File: config.mk
export PLATFORM = asap7
export DESIGN_NAME = pwm_multi_channel_flat
export DESIGN_NICKNAME = d
export VERILOG_FILES = /design/src/rtl/pwm_multi_channel_if.sv /design/src/rtl/pwm_multi_channel.sv /design/src/flat_wrapper.sv
export SDC_FILE = /design/constraint.sdc
export NUM_CORES = 1
export LEC_CHECK = 0
export BUFFER_PORTS_ARGS = -buffer_cell BUFx2_ASAP7_75t_R
export CORE_MARGIN = 3
export CORE_UTILIZATION = 30
export CORNER = WC
export CTS_CLUSTER_DIAMETER = 8
export DETAILED_ROUTE_END_ITERATION = 8
export PLACE_DENSITY = 0.5
export SLEW_MARGIN = 0
export SYNTH_ARGS = -nofsm -noshare
export SYNTH_HDL_FRONTEND = slang
export SYNTH_SLANG_ARGS = --single-unit
File: constraint.sdc
# times in ps, capacitances in fF
create_clock -name clk -period 1130 [get_ports clk]
set_input_delay 56.5 -clock clk [delete_from_list [all_inputs] [get_ports clk]]
set_output_delay 56.5 -clock clk [all_outputs]
set_load 10 [all_outputs]
File: src/rtl/pwm_multi_channel_if.sv
// Control/status bundle for pwm_multi_channel: run configuration in, PWM pins and period marker out.
interface pwm_multi_channel_if #(
    parameter int NCH   = 4,
    parameter int CNT_W = 8,
    parameter int PRE_W = 16
);
    logic                       en;
    logic [PRE_W-1:0]           prescaler;
    logic                       center_mode;
    logic [NCH*(CNT_W+1)-1:0]   duty;
    logic [NCH-1:0]             polarity;
    logic [NCH-1:0]             pwm_out;
    logic                       period_start;

    modport master (
        output en, prescaler, center_mode, duty, polarity,
        input  pwm_out, period_start
    );

    modport slave (
        input  en, prescaler, center_mode, duty, polarity,
        output pwm_out, period_start
    );
endinterface

File: src/rtl/pwm_multi_channel.sv
// NCH-channel PWM sharing one prescaler and period counter; edge or center aligned,
// with shadowed configuration that only changes at the period boundary.
module pwm_multi_channel #(
    parameter int NCH   = 4,
    parameter int CNT_W = 8,
    parameter int PRE_W = 16
) (
    input  logic                  clk,
    input  logic                  rst,
    pwm_multi_channel_if.slave    bus
);
    localparam logic [CNT_W-1:0] TOP      = '1;
    localparam logic [0:0]       DIR_UP   = 1'b0;
    localparam logic [0:0]       DIR_DOWN = 1'b1;

    logic [PRE_W-1:0]            pre_cnt;
    logic [PRE_W-1:0]            pre_sh;
    logic [CNT_W-1:0]            cnt;
    logic [CNT_W-1:0]            cnt_nxt;
    logic [0:0]                  dir;
    logic [0:0]                  dir_nxt;
    logic                        center_sh;
    logic [NCH-1:0][CNT_W:0]     duty_sh;
    logic [NCH-1:0]              pol_sh;
    logic [NCH-1:0]              raw;
    logic [NCH-1:0]              pwm_q;
    logic                        ps_q;
    logic                        tick;
    logic                        update;

    assign tick = (pre_cnt == pre_sh);

    always_comb begin
        cnt_nxt = cnt;
        dir_nxt = dir;
        if (tick) begin
            if (!center_sh) begin
                cnt_nxt = (cnt == TOP) ? '0 : cnt + CNT_W'(1);
            end else if (dir == DIR_UP) begin
                if (cnt == TOP) begin
                    cnt_nxt = cnt - CNT_W'(1);
                    dir_nxt = DIR_DOWN;
                end else begin
                    cnt_nxt = cnt + CNT_W'(1);
                end
            end else begin
                cnt_nxt = cnt - CNT_W'(1);
                if (cnt == CNT_W'(1)) dir_nxt = DIR_UP;
            end
        end
    end

    // Every tick moves cnt, so landing on zero is exactly the period boundary.
    assign update = tick && (cnt_nxt == '0);

    // Duty is one bit wider than cnt so duty >= 2^CNT_W compares true for every count.
    for (genvar i = 0; i < NCH; i++) begin : g_ch
        assign raw[i] = ({1'b0, cnt} < duty_sh[i]);
    end

    always_ff @(posedge clk or posedge rst) begin
        if (rst) begin
            pre_cnt   <= '0;
            cnt       <= '0;
            dir       <= DIR_UP;
            pre_sh    <= '0;
            center_sh <= 1'b0;
            duty_sh   <= '0;
            pol_sh    <= '0;
            pwm_q     <= '0;
            ps_q      <= 1'b0;
        end else if (!bus.en) begin
            pre_cnt   <= '0;
            cnt       <= '0;
            dir       <= DIR_UP;
            pre_sh    <= bus.prescaler;
            center_sh <= bus.center_mode;
            duty_sh   <= bus.duty;
            pol_sh    <= bus.polarity;
            pwm_q     <= bus.polarity;
            ps_q      <= 1'b0;
        end else begin
            pre_cnt <= tick ? '0 : pre_cnt + PRE_W'(1);
            cnt     <= cnt_nxt;
            dir     <= dir_nxt;
            pwm_q   <= raw ^ pol_sh;
            ps_q    <= update;
            if (update) begin
                pre_sh    <= bus.prescaler;
                center_sh <= bus.center_mode;
                duty_sh   <= bus.duty;
                pol_sh    <= bus.polarity;
            end
        end
    end

    assign bus.pwm_out      = pwm_q;
    assign bus.period_start = ps_q;
endmodule

File: src/flat_wrapper.sv
// flat-port wrapper written by rule: the top's interface ports become plain ports
module pwm_multi_channel_flat 
#(
    parameter int NCH   = 4,
    parameter int CNT_W = 8,
    parameter int PRE_W = 16
)
  (clk, rst, bus_en, bus_prescaler, bus_center_mode, bus_duty, bus_polarity, bus_pwm_out, bus_period_start);
  pwm_multi_channel_if #(.NCH(NCH), .CNT_W(CNT_W), .PRE_W(PRE_W)) bus_i ();
  input  logic clk;
  input  logic rst;
  input wire logic [$bits(bus_i.en)-1:0] bus_en;
  input wire logic [$bits(bus_i.prescaler)-1:0] bus_prescaler;
  input wire logic [$bits(bus_i.center_mode)-1:0] bus_center_mode;
  input wire logic [$bits(bus_i.duty)-1:0] bus_duty;
  input wire logic [$bits(bus_i.polarity)-1:0] bus_polarity;
  output wire logic [$bits(bus_i.pwm_out)-1:0] bus_pwm_out;
  output wire logic [$bits(bus_i.period_start)-1:0] bus_period_start;
  assign bus_i.en = bus_en;
  assign bus_i.prescaler = bus_prescaler;
  assign bus_i.center_mode = bus_center_mode;
  assign bus_i.duty = bus_duty;
  assign bus_i.polarity = bus_polarity;
  assign bus_pwm_out = bus_i.pwm_out;
  assign bus_period_start = bus_i.period_start;
  pwm_multi_channel #(.NCH(NCH), .CNT_W(CNT_W), .PRE_W(PRE_W)) u_core (.clk(clk), .rst(rst), .bus(bus_i));
endmodule
File: asap7_excerpts/config.mk
# Some lines of asap7/config.mk
# A value set with ?= is a default, which the design's own settings replace.
export DONT_USE_CELLS          = *x1p*_ASAP7* *xp*_ASAP7*
export DONT_USE_CELLS          += SDF* ICG*
export PLACE_DENSITY ?= 0.60
export MIN_ROUTING_LAYER       ?= M2
export MIN_CLK_ROUTING_LAYER   ?= M4
export MAX_ROUTING_LAYER       ?= M7
File: asap7_excerpts/tech.lef
# Some lines of asap7/lef/asap7_tech_1x_201209.lef
LAYER M1
  TYPE ROUTING ;
  DIRECTION VERTICAL ;
  PITCH 0.036 ;
  WIDTH 0.018 ;
END M1
LAYER M2
  TYPE ROUTING ;
  DIRECTION HORIZONTAL ;
  WIDTH 0.018 ;
  PITCH 0.045 0.036 ;
END M2
LAYER M3
  TYPE ROUTING ;
  DIRECTION VERTICAL ;
  PITCH 0.036 ;
  WIDTH 0.018 ;
END M3
LAYER M4
  TYPE ROUTING ;
  DIRECTION HORIZONTAL ;
  PITCH 0.048 ;
  WIDTH 0.024 ;
END M4
LAYER M5
  TYPE ROUTING ;
  DIRECTION VERTICAL ;
  PITCH 0.048 ;
  WIDTH 0.024 ;
END M5
LAYER M6
  TYPE ROUTING ;
  DIRECTION HORIZONTAL ;
  PITCH 0.064 ;
  WIDTH 0.032 ;
END M6
LAYER M7
  TYPE ROUTING ;
  DIRECTION VERTICAL ;
  PITCH 0.064 ;
  WIDTH 0.032 ;
  TYPE ROUTING ;
  DIRECTION VERTICAL ;
END M7
# Some lines of asap7/lef/asap7sc7p5t_28_R_1x_220121a.lef
SITE asap7sc7p5t
  CLASS CORE ;
  SIZE 0.054 BY 0.270 ;
END asap7sc7p5t
File: asap7_excerpts/setRC.tcl
# Some lines of asap7/setRC.tcl
# Resistance in kohm and capacitance in fF, per um of wire. Final timing uses extracted values instead.
set_layer_rc -layer M2 -resistance 4.62311E-02 -capacitance 1.84542E-01
set_layer_rc -layer M3 -resistance 3.63251E-02 -capacitance 1.53955E-01
set_layer_rc -layer M4 -resistance 2.03083E-02 -capacitance 1.89434E-01
set_layer_rc -layer M5 -resistance 1.93005E-02 -capacitance 1.71593E-01
set_layer_rc -layer M6 -resistance 1.18619E-02 -capacitance 1.76146E-01
set_layer_rc -layer M7 -resistance 1.25311E-02 -capacitance 1.47030E-01
set_wire_rc -signal -resistance 3.23151E-02 -capacitance 1.73323E-01
set_wire_rc -clock -resistance 5.13971E-02 -capacitance 1.44549E-01
File: asap7_excerpts/cells.lib
/* Excerpt of the cell library that the flow read, with its values unchanged. It holds, for a
   selection of cell families, the type with the most total area after synthesis (run 1). It also
   covers part of the worst setup path after synthesis (run 1). Some of that path's arcs have their
   delay table, in full. The other tables are samples, cut to their first index points. All files
   have the units and conditions of the first. Other cells, attributes and tables are omitted. */
/* asap7/lib/NLDM/asap7sc7p5t_INVBUF_RVT_SS_nldm_220122.lib.gz */
library (asap7sc7p5t_INVBUF_RVT_SS_nldm_211120) {
  delay_model : table_lookup;
  capacitive_load_unit (1,ff);
  leakage_power_unit : "1pW";
  time_unit : "1ps";
  voltage_unit : "1V";
  input_threshold_pct_fall : 50;
  input_threshold_pct_rise : 50;
  nom_temperature : 100;
  nom_voltage : 0.63;
  output_threshold_pct_fall : 50;
  output_threshold_pct_rise : 50;
  slew_lower_threshold_pct_fall : 10;
  slew_lower_threshold_pct_rise : 10;
  slew_upper_threshold_pct_fall : 90;
  slew_upper_threshold_pct_rise : 90;
  operating_conditions (PVT_0P63V_100C) {
    process : 1;
    temperature : 100;
    voltage : 0.63;
  }
  lu_table_template (delay_template_7x7_x1) {
    variable_1 : input_net_transition;
    variable_2 : total_output_net_capacitance;
  }
  cell (BUFx6f_ASAP7_75t_R) {
    area : 0.1458;
    pin (Y) {
      direction : output;
      function : "A";
      max_capacitance : 184.32;
      timing () {
        related_pin : "A";
        timing_sense : positive_unate;
        timing_type : combinational;
        cell_fall (delay_template_7x7_x1) {
          index_1 ("5, 10, 20, 40, 80, 160, 320");
          index_2 ("2.88, 5.76, 11.52, 23.04, 46.08, 92.16, 184.32");
          values ( \
            "23.4347, 26.8166, 32.4494, 42.4492, 61.4884, 99.0754, 174.014", \
            "25.3251, 28.6431, 34.2268, 44.2316, 63.2571, 100.827, 175.808", \
            "28.8082, 32.1925, 37.8381, 47.8333, 66.8814, 104.484, 179.415", \
            "35.6888, 39.0962, 44.7122, 54.6717, 73.7153, 111.175, 186.126", \
            "45.8207, 49.4843, 55.4354, 65.6246, 84.6795, 122.125, 197.015", \
            "59.1864, 63.2342, 69.599, 80.1976, 99.4632, 136.81, 211.456", \
            "76.2117, 80.7925, 87.8708, 99.0524, 118.571, 156.154, 230.7" \
          );
        }
      }
    }
    pin (A) {
      direction : input;
      capacitance : 1.11924;
      rise_capacitance : 1.11924;
      fall_capacitance : 1.11802;
    }
  }
  cell (INVx1_ASAP7_75t_R) {
    area : 0.04374;
    leakage_power () {
      value : 707.158;
    }
    pin (Y) {
      direction : output;
      function : "!A";
      max_capacitance : 46.08;
    }
    pin (A) {
      direction : input;
      capacitance : 0.578766;
      rise_capacitance : 0.578766;
      fall_capacitance : 0.578112;
    }
  }
}
/* asap7/lib/NLDM/asap7sc7p5t_OA_RVT_SS_nldm_211120.lib.gz */
library (asap7sc7p5t_OA_RVT_SS_nldm_211120) {
  cell (OA211x2_ASAP7_75t_R) {
    area : 0.11664;
    leakage_power () {
      value : 2244.72;
    }
    pin (Y) {
      direction : output;
      function : "(A1 * B * C) + (A2 * B * C)";
      max_capacitance : 92.16;
    }
    pin (A1) {
      direction : input;
      capacitance : 0.452518;
      rise_capacitance : 0.450054;
      fall_capacitance : 0.452518;
    }
    pin (A2) {
      direction : input;
      capacitance : 0.481403;
      rise_capacitance : 0.481403;
      fall_capacitance : 0.480953;
    }
    pin (B) {
      direction : input;
      capacitance : 0.364942;
      rise_capacitance : 0.364942;
      fall_capacitance : 0.359935;
    }
    pin (C) {
      direction : input;
      capacitance : 0.375156;
      rise_capacitance : 0.375156;
      fall_capacitance : 0.368269;
    }
  }
}
/* asap7/lib/NLDM/asap7sc7p5t_SEQ_RVT_SS_nldm_220123.lib */
library (asap7sc7p5t_SEQ_RVT_SS_nldm_220123) {
  power_lut_template (passive_power_template_7x1) {
    variable_1 : input_transition_time;
  }
  cell (DFFASRHQNx1_ASAP7_75t_R) {
    area : 0.37908;
    leakage_power () {
      value : 4004.39;
    }
    pin (QN) {
      direction : output;
      function : "IQN";
      max_capacitance : 46.08;
    }
    pin (CLK) {
      direction : input;
      capacitance : 0.433982;
      rise_capacitance : 0.433982;
      fall_capacitance : 0.433396;
      internal_power () {
        when : "(!D * !RESETN * !SETN * !QN)";
        rise_power (passive_power_template_7x1) {
          index_1 ("5, 10, 20");
          values ( \
            "0.212268, 0.210696, 0.208206" \
          );
        }
      }
    }
    pin (D) {
      direction : input;
      capacitance : 0.527811;
      rise_capacitance : 0.527811;
      fall_capacitance : 0.521693;
    }
    pin (RESETN) {
      direction : input;
      capacitance : 0.704025;
      rise_capacitance : 0.704025;
      fall_capacitance : 0.701066;
    }
    pin (SETN) {
      direction : input;
      capacitance : 1.02641;
      rise_capacitance : 1.02641;
      fall_capacitance : 1.0259;
    }
    ff (IQN,IQNN) {
      clear : "!SETN";
      clocked_on : "CLK";
      next_state : "!D";
      preset : "!RESETN";
    }
  }
}
/* asap7/lib/NLDM/asap7sc7p5t_SIMPLE_RVT_SS_nldm_211120.lib.gz */
library (asap7sc7p5t_SIMPLE_RVT_SS_nldm_211120) {
  lu_table_template (delay_template_7x7_x1) {
    variable_1 : input_net_transition;
    variable_2 : total_output_net_capacitance;
  }
  cell (OR4x1_ASAP7_75t_R) {
    area : 0.10206;
    pin (Y) {
      direction : output;
      function : "(A) + (B) + (C) + (D)";
      max_capacitance : 46.08;
      timing () {
        related_pin : "D";
        timing_sense : positive_unate;
        timing_type : combinational;
        cell_fall (delay_template_7x7_x1) {
          index_1 ("5, 10, 20, 40, 80, 160, 320");
          index_2 ("0.72, 1.44, 2.88, 5.76, 11.52, 23.04, 46.08");
          values ( \
            "56.8821, 63.1783, 73.3117, 90.016, 119.582, 175.923, 287.422", \
            "57.9101, 64.2198, 74.318, 91.0416, 120.609, 176.954, 288.462", \
            "59.705, 66.0229, 76.118, 92.8381, 122.403, 178.752, 290.258", \
            "62.8918, 69.2171, 79.3043, 96.0238, 125.631, 181.93, 293.455", \
            "68.3739, 74.7798, 84.9038, 101.72, 131.353, 187.615, 299.114", \
            "75.2236, 81.9544, 92.5313, 109.861, 140.027, 196.596, 308.073", \
            "85.4376, 92.6479, 103.887, 121.816, 152.666, 209.758, 321.758" \
          );
        }
      }
    }
    pin (A) {
      direction : input;
      capacitance : 0.553988;
      rise_capacitance : 0.553988;
      fall_capacitance : 0.55117;
    }
    pin (B) {
      direction : input;
      capacitance : 0.50988;
      rise_capacitance : 0.503481;
      fall_capacitance : 0.50988;
    }
    pin (C) {
      direction : input;
      capacitance : 0.505853;
      rise_capacitance : 0.497947;
      fall_capacitance : 0.505853;
    }
    pin (D) {
      direction : input;
      capacitance : 0.524946;
      rise_capacitance : 0.515291;
      fall_capacitance : 0.524946;
    }
  }
}
=== The excerpt's cells in the synthesized netlist (run 1) ===
{| class="wikitable"
|+ Cells by type
! library cell !! count !! area of all instances (um^2)
|-
| DFFASRHQNx1 || 87 || 32.980
|-
| OA211x2 || 68 || 7.932
|-
| INVx1 || 75 || 3.280
|-
| OR4x1 || 12 || 1.225
|-
| BUFx6f || 4 || 0.583
|-
| types not in the excerpt (33) || 304 || 32.543
|-
| total || 550 || 78.542
|}

=== Cell delays on the worst setup path before layout (run 1) ===
Ideal clock, no wire load.

* Path type: flip-flop to flip-flop
* Launch clock arrival: 0.0 ps

{| class="wikitable"
|+ Arc by arc
! library cell !! timing arc !! transitions !! input transition (ps) !! load (fF) !! arc delay (ps)
|-
| DFFASRHQNx1 || CLK to QN || rise to fall || 0.0 || 1.12 || 83.7
|-
| BUFx6f || A to Y || fall to fall || 40.5 || 6.03 || 39.5
|-
| OR5x1 || B to Y || fall to fall || 18.1 || 3.17 || 85.8
|-
| OA31x2 || A3 to Y || fall to fall || 51.9 || 1.33 || 47.4
|-
| AO221x1 || A1 to Y || fall to fall || 20.0 || 0.52 || 45.6
|-
| OR4x1 || D to Y || fall to fall || 17.6 || 0.45 || 56.9
|-
| AO221x1 || C to Y || fall to fall || 19.5 || 0.54 || 46.4
|-
| OR3x2 || C to Y || fall to fall || 17.4 || 4.06 || 67.5
|-
| OAI21x1 || A2 to Y || fall to rise || 36.7 || 1.60 || 28.6
|-
| BUFx3 || A to Y || rise to rise || 38.8 || 7.05 || 46.7
|-
| BUFx6f || A to Y || rise to rise || 39.7 || 5.30 || 35.7
|-
| AO21x2 || A2 to Y || rise to rise || 19.5 || 0.53 || 30.3
|}

* Arrival time: 614.2 ps
* Required time: 1096.2 ps
* Slack: 482.0 ps

==> results.cfg, run 1 <==
[worst_setup_path]
worstSetupEndpointType = flip-flop
start_kind = flip-flop
crit_buf_inv = 1
critPathKind = reg2reg
worst-path-stages = 9
worst_ep_arrival_time_ps = 984
worst_ep_required_time_ps = 1200
critPathMostFrequentCell = AO221x1
critPathSlowestCell = DFFASRHQNx1
cp_cell_sequence = OR5x1, OA31x2, AO221x1, OR4x1, AO221x1, OR3x2, OAI21x1, BUFx3, AO21x2
cp_top_family = compound AO/OA/AOI/OAI gates
reg2reg_from = u_core.cnt[0]
crit_fanout = 24
r2r_slack_ps = 216
endpoint = u_core.center_sh
critPathMaxStageDelay_ps = 189
r2r_cells = 9
crit_start = u_core.cnt[0]
timing.rr.end = u_core.center_sh

[synthesis]
avgSynthCellArea_um2 = 0.1428
synthDistinctLibCells = 38
synth_seq_area_share_pct = 41.99
synthCells = 550
yosysWarnings = 1
synth_area_um2 = 78.54
ys_ff_latch = 87

[floorplan]
die_area_um2 = 492.0
die_w_um = 22.18
die_h_um = 22.18
start_util_pct = 30.54
coreArea_um2 = 257.2
io_pins = 65
std_cell_rows = 59

[detailed_routing]
wl_mm = 2.012
drc = 0
vias_per_cell = 7.016
first_pass_iters = 4
wl_per_cell_um = 2.331
num_vias = 6055
drt_iter0_drc = 175
ant_nets = 0

[grt]
grt_use_total_pct = 4.902
busiest_layer = M2
use_m4_pct = 2.164
grt_max_degree = 60
grt_pass1_vias = 5590
grt_use_m2_pct = 10.90
gr-total-overflow = 0
m3_usage_pct = 9.600
grt_pass1_wl_mm = 3.083

[layout]
nFillCells = 1251
multi_input_area_um2 = 38.13
layout.cells.non_filler = 863
nNetsFinal = 800
seqCellArea_um2 = 32.98
drive_gt1_share_pct = 42.68
antennaDiodeCount = 0
fin_util_pct = 36.32
area_growth_pct = 18.94

[placed_design]
place.gp.congestion = 0.5411
preCtsSetupSlack_ps = 224.8
dp.cells = 784
port_buffers = 64
hpwl_mm = 1.457

[power]
peakVddDrop_mv = 0.5549
powerDensity_nw_per_um2 = 1523
p_leak_nw = 899.3

[clock_network]
cts_resized = 0
htree_num_levels = 3
cts_inserted_buffers = 9
clock-sinks = 87
clk_latency_ps = 98
root_buffer = BUFx4
cts_tree = done
path_clk_slew_ps = 44
clock_path_buffers = 2

[sta]
finalClockSkew_ps = 8.141
setup_tns_ps = 0
drv_slew = 0
hold_ws_ps = 7.761
max_freq_mhz = 1094
worstMarginPinSlew_ps = 247.3
layout_min_cycle_time_ps = 913.9
max-slew-margin-rel_pct = 22.71
setup_ws_ps = 216.1
hold_viol_final = 0
period_share_pct = 80.87
setup_viol = 0
rsz0062_at_grt = false

[job]
maxCapViolations = 0

[status]
status = complete, no violations

[hold_path]
hold_path_class = in2reg
[sequential cells by signal (all words and copies together), names as in the netlist]
signal,cells
u_core.duty_sh,36
u_core.pre_sh,16
u_core.pol_sh,4
u_core.center_sh,1
u_core.dir,1
u_core.pre_cnt,16
u_core.bus.period_start,1
u_core.bus.pwm_out,4
u_core.cnt,8
[stage by stage]
step                      total power [mW]  instance area [µm²]
after CTS                           0.1429                92.98
after detailed placement           0.09284                86.90
final                               0.1423                93.41
after global routing                0.1478                93.41
after global placement             0.09270                86.90
after floorplan                    0.08696                82.30
[power by group]
group | leakage (nW) | internal (mW) | switching (mW)
clock network | 34.1 | 0.0213 | 0.0267
registers | 193 | 0.0565 | 0.00381
logic | 673 | 0.0178 | 0.0152
total | 899 | 0.0956 | 0.0458
[cell usage in the layout, fill, tap and decap left out, drive strengths merged, types with 4 or more instances in the layout]
cell type | netlist | layout
AND2 | 19 | 19
AND3 | 19 | 19
AND4 | 6 | 6
AND5 | 8 | 8
AO21 | 66 | 66
AO22 | 6 | 6
AO221 | 11 | 11
AOI21 | 4 | 4
BUF | 41 | 146
DFFASRHQN | 87 | 87
INV | 75 | 79
MAJ | 4 | 4
NAND2 | 28 | 28
NOR2 | 12 | 12
OA21 | 5 | 5
OA211 | 68 | 68
OA31 | 4 | 4
OAI21 | 9 | 9
OR2 | 7 | 7
OR3 | 15 | 15
OR4 | 12 | 12
OR5 | 4 | 4
TIEHI | 1 | 87
XNOR2 | 7 | 7
XOR2 | 20 | 20
[area by class of cell]
cell class | count | area share, %
flip-flops and latches | 87 | 35.31
repair buffers | 134 | 10.50
clock inverters | 4 | 0.4526
inverters | 75 | 3.559
tie cells | 87 | 4.074
multi-input cells | 346 | 40.81
well taps | 118 | 3.683
clock buffers | 12 | 1.608
[metal layers]
metal	wire length (µm)	up-vias	part of all wire, %
M6	0	0	0
M4	186	45	9.2
M7	0	-	0
M5	65	0	3.2
M3	964	325	48
M2	796	3449	40
M1	-	2236	-
[Yosys cell counts]
cell	instances	area [µm²]
AND2x2	19	1.662
AND3x1	19	1.662
AND4x1	6	0.6124
AND5x1	8	0.9331
AO21x1	36	3.149
AO21x2	30	3.062
AO221x1	11	1.604
AO22x1	6	0.7873
AO31x2	1	0.2333
AO32x1	2	0.2333
AOI211x1	1	0.1750
AOI21x1	4	0.4666
AOI22x1	2	0.2916
BUFx12f	4	1.050
BUFx2	28	2.041
BUFx3	5	0.4374
BUFx6f	4	0.5832
DFFASRHQNx1	87	32.98
INVx1	75	3.281
MAJx2	4	0.5249
NAND2x1	28	2.449
NAND3x1	1	0.1604
NOR2x1	12	1.050
NOR3x1	1	0.1604
OA211x2	68	7.932
OA21x2	5	0.5103
OA22x2	1	0.1458
OA31x2	4	0.8748
OAI21x1	9	1.050
OAI22x1	3	0.4374
OR2x2	7	0.6124
OR3x1	14	1.225
OR3x2	1	0.1021
OR4x1	12	1.225
OR5x1	4	0.4666
TIEHIx1	1	0.04374
XNOR2x2	7	1.123
XOR2x2	20	3.208
[worst min-delay path by stage]
stage / startpoint / endpoint / slack (ps) / depth (start not counted)
6_report: bus_duty[13] / u_core.duty_sh[13] / 8 / 3
4_1_cts: bus_duty[19] / u_core.duty_sh[19] / 4 / 3
3_3_place_gp: bus_duty[27] / u_core.duty_sh[27] / 93 / 2
5_1_grt: bus_duty[19] / u_core.duty_sh[19] / 0.2 / 3
2_1_floorplan: bus_duty[10] / u_core.duty_sh[10] / 67 / 1
3_5_place_dp: bus_duty[30] / u_core.duty_sh[30] / 93 / 2
[kinds of logic (layout without fill, tap and decap cells)]
| group | Yosys count | count (layout) | share of synthesized area, % |
|---|---|---|---|
| other | 1 | 87 | 0.05569 |
| AOI/OAI and AO/OA | 183 | 183 | 26.68 |
| DFF | 87 | 87 | 41.99 |
| buffers and inverters | 116 | 225 | 9.412 |
| and+or+nand+nor | 132 | 132 | 15.69 |
| xor gates and xnor gates | 27 | 27 | 5.513 |
| adders and majority gates | 4 | 4 | 0.6683 |
[what timing repair did]
item,4_1_cts,5_1_grt
hold buffers,57,6
hold endpoints to repair,57,11
setup buffers,0,0
[worst min-delay path: cells and delay by family]
family,cells,cell delay [ps]
buffers and inverters,2,49
AO/OA/AOI/OAI,1,30
(Power assumes the default switching activity.)
==> run 2, diff against run 1 <==
--- a/config.mk
+++ b/config.mk
@@ -11,7 +11,7 @@
 export CORNER = WC
 export CTS_CLUSTER_DIAMETER = 8
 export DETAILED_ROUTE_END_ITERATION = 8
-export PLACE_DENSITY = 0.5
+export PLACE_DENSITY = 0.52
 export SLEW_MARGIN = 0
 export SYNTH_ARGS = -nofsm -noshare
 export SYNTH_HDL_FRONTEND = slang
==> constraint.sdc (replaced) <==
# times in ps, capacitances in fF
create_clock -name clk -period 760 [get_ports clk]
set_input_delay 38 -clock clk [delete_from_list [all_inputs] [get_ports clk]]
set_output_delay 38 -clock clk [all_outputs]
set_load 10 [all_outputs]
==> run 2 against run 1 <==
Net effect:
- wire length rose by 1.3%
- critical path depth rose by 1
- design area rose by 5.3%
- maximum frequency rose by 25%
- count of clock-buffer cells in the layout did not move
- first-iteration DRC count rose by 6.9%
- sequential share of layout area fell by 1.8 points
- largest power group unchanged
==> results.cfg, run 2 (same netlist as run 1, synthesis figures left out) <==
[sta]
max_freq_mhz = 1372
setup_viol = 0
finalClockSkew_ps = 7.746
setup_tns_ps = 0
layout_min_cycle_time_ps = 729.0
hold_viol_final = 0
max-slew-margin-rel_pct = 31.00
worstMarginPinSlew_ps = 220.8
drv_slew = 0
period_share_pct = 95.92
hold_ws_ps = 3.163
rsz0062_at_grt = false

[detailed_routing]
vias_per_cell = 6.721
num_vias = 6257
wl_mm = 2.038
wl_per_cell_um = 2.189
drc = 0
drt_iter0_drc = 187
ant_nets = 0
wl_m3_mm = 1.014
wl_m2_um = 786
wl_m4_um = 171
first_pass_iters = 4

[power]
p_switching_mw = 0.06848
internal_power_mw = 0.1448
clockPowerShare_pct = 33.3
p_sw_share_pct = 31.96
p_seq_share_pct = 41.8
powerDensity_nw_per_um2 = 2178
total_power_mw = 0.2143
peakVddDrop_mv = 0.9154
p_leak_nw = 976.5
power_frac_comb_pct = 24.9

[floorplan]
coreArea_um2 = 257.2
die_area_um2 = 492.0
std_cell_rows = 59
die_w_um = 22.18
io_pins = 65
start_util_pct = 30.54
die_h_um = 22.18

[placed_design]
port_buffers = 64
dpl_cell_area_um2 = 88.09
place.gp.congestion = 0.5405
dp.cells = 800
hpwl_mm = 1.477

[clock_network]
cts_tree = done
cts_setup_buffers = 0
cts-hold-fix-buffers = 115
cts_resized = 0
clock-sinks = 87
clock_path_buffers = 2
clk_latency_ps = 98
path_clk_slew_ps = 42
cts_inserted_buffers = 9
root_buffer = BUFx4
htree_num_levels = 3

[layout]
layout_common_cells = BUFx2 (199), DFFASRHQNx1 (87), TIEHIx1 (87)
nNetsFinal = 868
multi_input_area_um2 = 38.13
nFillCells = 1293
largest_registers = u_core.duty_sh (36), u_core.pre_cnt (16), u_core.pre_sh (16)
layout.cells.non_filler = 931
antennaDiodeCount = 0
seqCellArea_um2 = 32.98
top_register = u_core.duty_sh
area_growth_pct = 25.28
largest_reg_flops = 36
layout_commonest_cell = BUFx2
drive_gt1_share_pct = 47.48
fin_area_um2 = 98.40

[worst_setup_path]
worst_ep_arrival_time_ps = 822
start_kind = flip-flop
critPathKind = reg2reg
worst_ep_required_time_ps = 853
crit_fanout = 38
worstSetupEndpointType = flip-flop

[grt]
grt_use_total_pct = 5.000
grt_max_degree = 58
grt_pass1_wl_mm = 3.177
grt_pass1_vias = 6020
gr-total-overflow = 0

[job]
maxCapViolations = 0

[status]
status = complete, no violations

[hold_path]
hold_path_class = in2async
## run 2: cell types whose count changed in the layout (fill, tap and decap cells not counted), sizes merged
cell / previous run / this run
BUF: 146 / 214
## run 2: worst max-delay path, stage by stage (launching register included)
cell         delay (ps)
DFFASRHQNx1         143
BUFx2                67
NOR3x1               29
AND5x1               73
AOI21x1              22
OR5x1                75
AO221x1              46
OR3x2                61
BUFx3                62
OA211x2              78
AO21x2               40
## run 2: area by class of cell
type,count,share of cell area [%]
tap,118,3.497
multi-input combinational,346,38.75
clock buffer,12,1.526
clock inverter,4,0.4297
inverter,75,3.378
sequential,87,33.52
tie,87,3.867
timing repair buffer,202,15.04
## run 2: power by group through the flow
stage | sequential [mW] | combinational (mW) | clock, mW
2_1_floorplan | 0.0907 | 0.0382 | 0
3_5_place_dp | 0.0918 | 0.0457 | 0
6_report | 0.0895 | 0.0535 | 0.0713
5_1_grt | 0.0900 | 0.0566 | 0.0764
4_1_cts | 0.0895 | 0.0536 | 0.0733
3_3_place_gp | 0.0918 | 0.0456 | 0
## run 2: worst paths after layout
kind	end	slack, ps	from	cells after the start
max	u_core.duty_sh[17]	31	u_core.cnt[2]	10
min	u_core.bus.pwm_out[3]	3	rst	3
max reg2reg	u_core.duty_sh[17]	31	u_core.cnt[2]	10
min reg2reg	u_core.pre_cnt[12]	112	u_core.pre_cnt[12]	2
max in group asynchronous	u_core.duty_sh[2]	547	rst	4
min in group clk	u_core.duty_sh[18]	15	bus_duty[18]	4
## run 2: per-layer routing
metal | part of all wire, % | global-route usage [%] | vias to the layer above
M1 | - | - | 2372
M2 | 39 | 10.66 | 3587
M3 | 50 | 10.26 | 245
M4 | 8.4 | 2.116 | 53
M5 | 3.2 | 1.200 | 0
M6 | 0 | 0 | 0
M7 | 0 | 0 | -
## run 2: through the flow
step	setup WS [ps]	util, %
2_1_floorplan	112.0	-
3_3_place_gp	61.00	34.25
3_5_place_dp	59.10	34.25
4_1_cts	49.26	38.26
5_1_grt	16.89	38.26
6_report	31.02	38.26
==> run 3, diff against run 2 <==
--- a/config.mk
+++ b/config.mk
@@ -11,6 +11,7 @@
 export CORNER = WC
 export CTS_CLUSTER_DIAMETER = 8
 export DETAILED_ROUTE_END_ITERATION = 8
+export GPL_TIMING_DRIVEN = 0
 export PLACE_DENSITY = 0.52
 export SLEW_MARGIN = 0
 export SYNTH_ARGS = -nofsm -noshare
==> run 3 against run 2 <==
Net effect:
- global-route usage grew 0.17 points
- critical endpoint is now u_core.duty_sh[5]
- hold slack better by 2.4 ps
- register-to-register slack got worse by 6 ps
==> results.cfg, run 3 (same netlist as run 1, synthesis figures left out) <==
[clock_network]
cts_inserted_buffers = 9
path_clk_slew_ps = 43
clock-sinks = 87
htree_num_levels = 3
clk_latency_ps = 98
clock_path_buffers = 2
cts_tree = done
root_buffer = BUFx4

[grt]
grt_use_total_pct = 5.165
grt_pass1_wl_mm = 3.226
gr-total-overflow = 0
grt_pass1_vias = 5978
grt_max_degree = 39

[placed_design]
place.gp.congestion = 0.5333
hpwl_mm = 1.552
preCtsSetupSlack_ps = 37.77
port_buffers = 63

[worst_setup_path]
worstSetupEndpointType = flip-flop
r2r_cells = 11
worst_ep_arrival_time_ps = 804
worst_ep_required_time_ps = 829
critPathKind = reg2reg
crit_fanout = 10
start_kind = flip-flop

[power]
powerDensity_nw_per_um2 = 2067
p_seq_share_pct = 42.6
internal_power_mw = 0.1399
p_leak_nw = 1045
peakVddDrop_mv = 1.148
clockPowerShare_pct = 30.6
p_sw_share_pct = 32.57
p_switching_mw = 0.06809
power_frac_comb_pct = 26.9

[sta]
period_share_pct = 96.72
layout_min_cycle_time_ps = 735.1
setup_tns_ps = 0
finalClockSkew_ps = 7.285
drv_slew = 0
setup_ws_ps = 24.92
max_freq_mhz = 1360
setup_viol = 0
worstMarginPinSlew_ps = 142.3
max-slew-margin-rel_pct = 55.54
rsz0062_at_grt = false
hold_viol_final = 0

[floorplan]
die_h_um = 22.18
die_w_um = 22.18
start_util_pct = 30.54
std_cell_rows = 59
io_pins = 65
die_area_um2 = 492.0
coreArea_um2 = 257.2

[layout]
largest_reg_flops = 36
fin_util_pct = 39.33
multi_input_area_um2 = 38.19
area_growth_pct = 28.79
layout_common_cells = BUFx2 (209), DFFASRHQNx1 (87), TIEHIx1 (87)
layout_commonest_cell = BUFx2
top_register = u_core.duty_sh
nNetsFinal = 888
seqCellArea_um2 = 32.98
largest_registers = u_core.duty_sh (36), u_core.pre_cnt (16), u_core.pre_sh (16)
nFillCells = 1284
antennaDiodeCount = 0
drive_gt1_share_pct = 48.86

[status]
status = complete, no violations

[detailed_routing]
first_pass_iters = 4
num_vias = 6465
wl_per_cell_um = 2.224
wl_mm = 2.115
ant_nets = 0
drc = 0
drt_iter0_drc = 148
vias_per_cell = 6.798

[job]
maxCapViolations = 0

[hold_path]
hold_path_class = in2async
-- run 3: cell count changes in the layout (fill, tap and decap cells not counted), sizes merged --
cell / previous run / this run
BUF: 214 / 234
-- run 3: worst max-delay path: stages (launching register included) --
cell and delay [ps]:
DFFASRHQNx1 119, BUFx3 63, INVx1 60, OR3x1 60
AND4x1 29, OR4x1 70, AO221x1 52, OR3x2 74
OAI21x1 35, BUFx3 56, BUFx6f 43, AO21x2 33
-- run 3: per-layer routing --
layer / routed length [µm] / part of all wire [%] / up-vias / track usage (%)
M4: 219 / 10 / 53 / 2.243
M3: 1006 / 48 / 393 / 10.35
M1: - / - / 2412 / -
M7: 0 / 0 / - / 0
M2: 800 / 38 / 3607 / 11.07
M6: 0 / 0 / 0 / 0
M5: 88 / 4.2 / 0 / 1.467
-- run 3: cell type report --
| cell class | instances | area share [%] |
|---|---|---|
| multi-input cells | 346 | 37.75 |
| well taps | 118 | 3.402 |
| clock buffers | 12 | 1.254 |
| flip-flops and latches | 87 | 32.60 |
| tie cells | 87 | 3.762 |
| repair buffers | 181 | 13.53 |
| plain buffers | 41 | 4.065 |
| clock inverters | 4 | 0.3459 |
| inverters | 75 | 3.286 |
-- run 3: stage by stage --
step	std cells	power (mW)	hold WS [ps]	cell area [µm²]
final	951	0.2091	5.586	101.2
after global placement	817	0.1388	74.36	90.34
after floorplan	636	0.1289	48.60	82.30
after CTS	949	0.2097	1.149	101.0
after global routing	951	0.2164	2.584	101.2
after detailed placement	819	0.1395	68.19	91.02
-- run 3: power by group through the flow --
stage,Sequential (mW),Combinational [mW],Clock [mW]
final,0.0890,0.0562,0.0639
after global routing,0.0894,0.0593,0.0676
after CTS,0.0890,0.0561,0.0646
after detailed placement,0.0913,0.0483,0
after global placement,0.0917,0.0472,0
after floorplan,0.0907,0.0382,0
-- run 3: repair_timing --
| action | 4_1_cts | 5_1_grt |
|---|---|---|
| hold buffers | 114 | 2 |
| resized for setup | 0 | 1 |
| endpoints found under the setup margin | 0 | 23 |
| hold endpoints to repair | 81 | 2 |
| setup buffers | 0 | 0 |
-- run 3: worst paths after layout --
path                                     from                    end  slack, ps
min reg2reg                u_core.pre_cnt[12]     u_core.pre_cnt[12]        112
min in group clk                 bus_duty[11]     u_core.duty_sh[11]         15
max reg2reg                     u_core.cnt[2]      u_core.duty_sh[5]         25
min                                       rst  u_core.bus.pwm_out[0]          6
max                             u_core.cnt[2]      u_core.duty_sh[5]         25
max in group asynchronous                 rst      u_core.duty_sh[2]        649
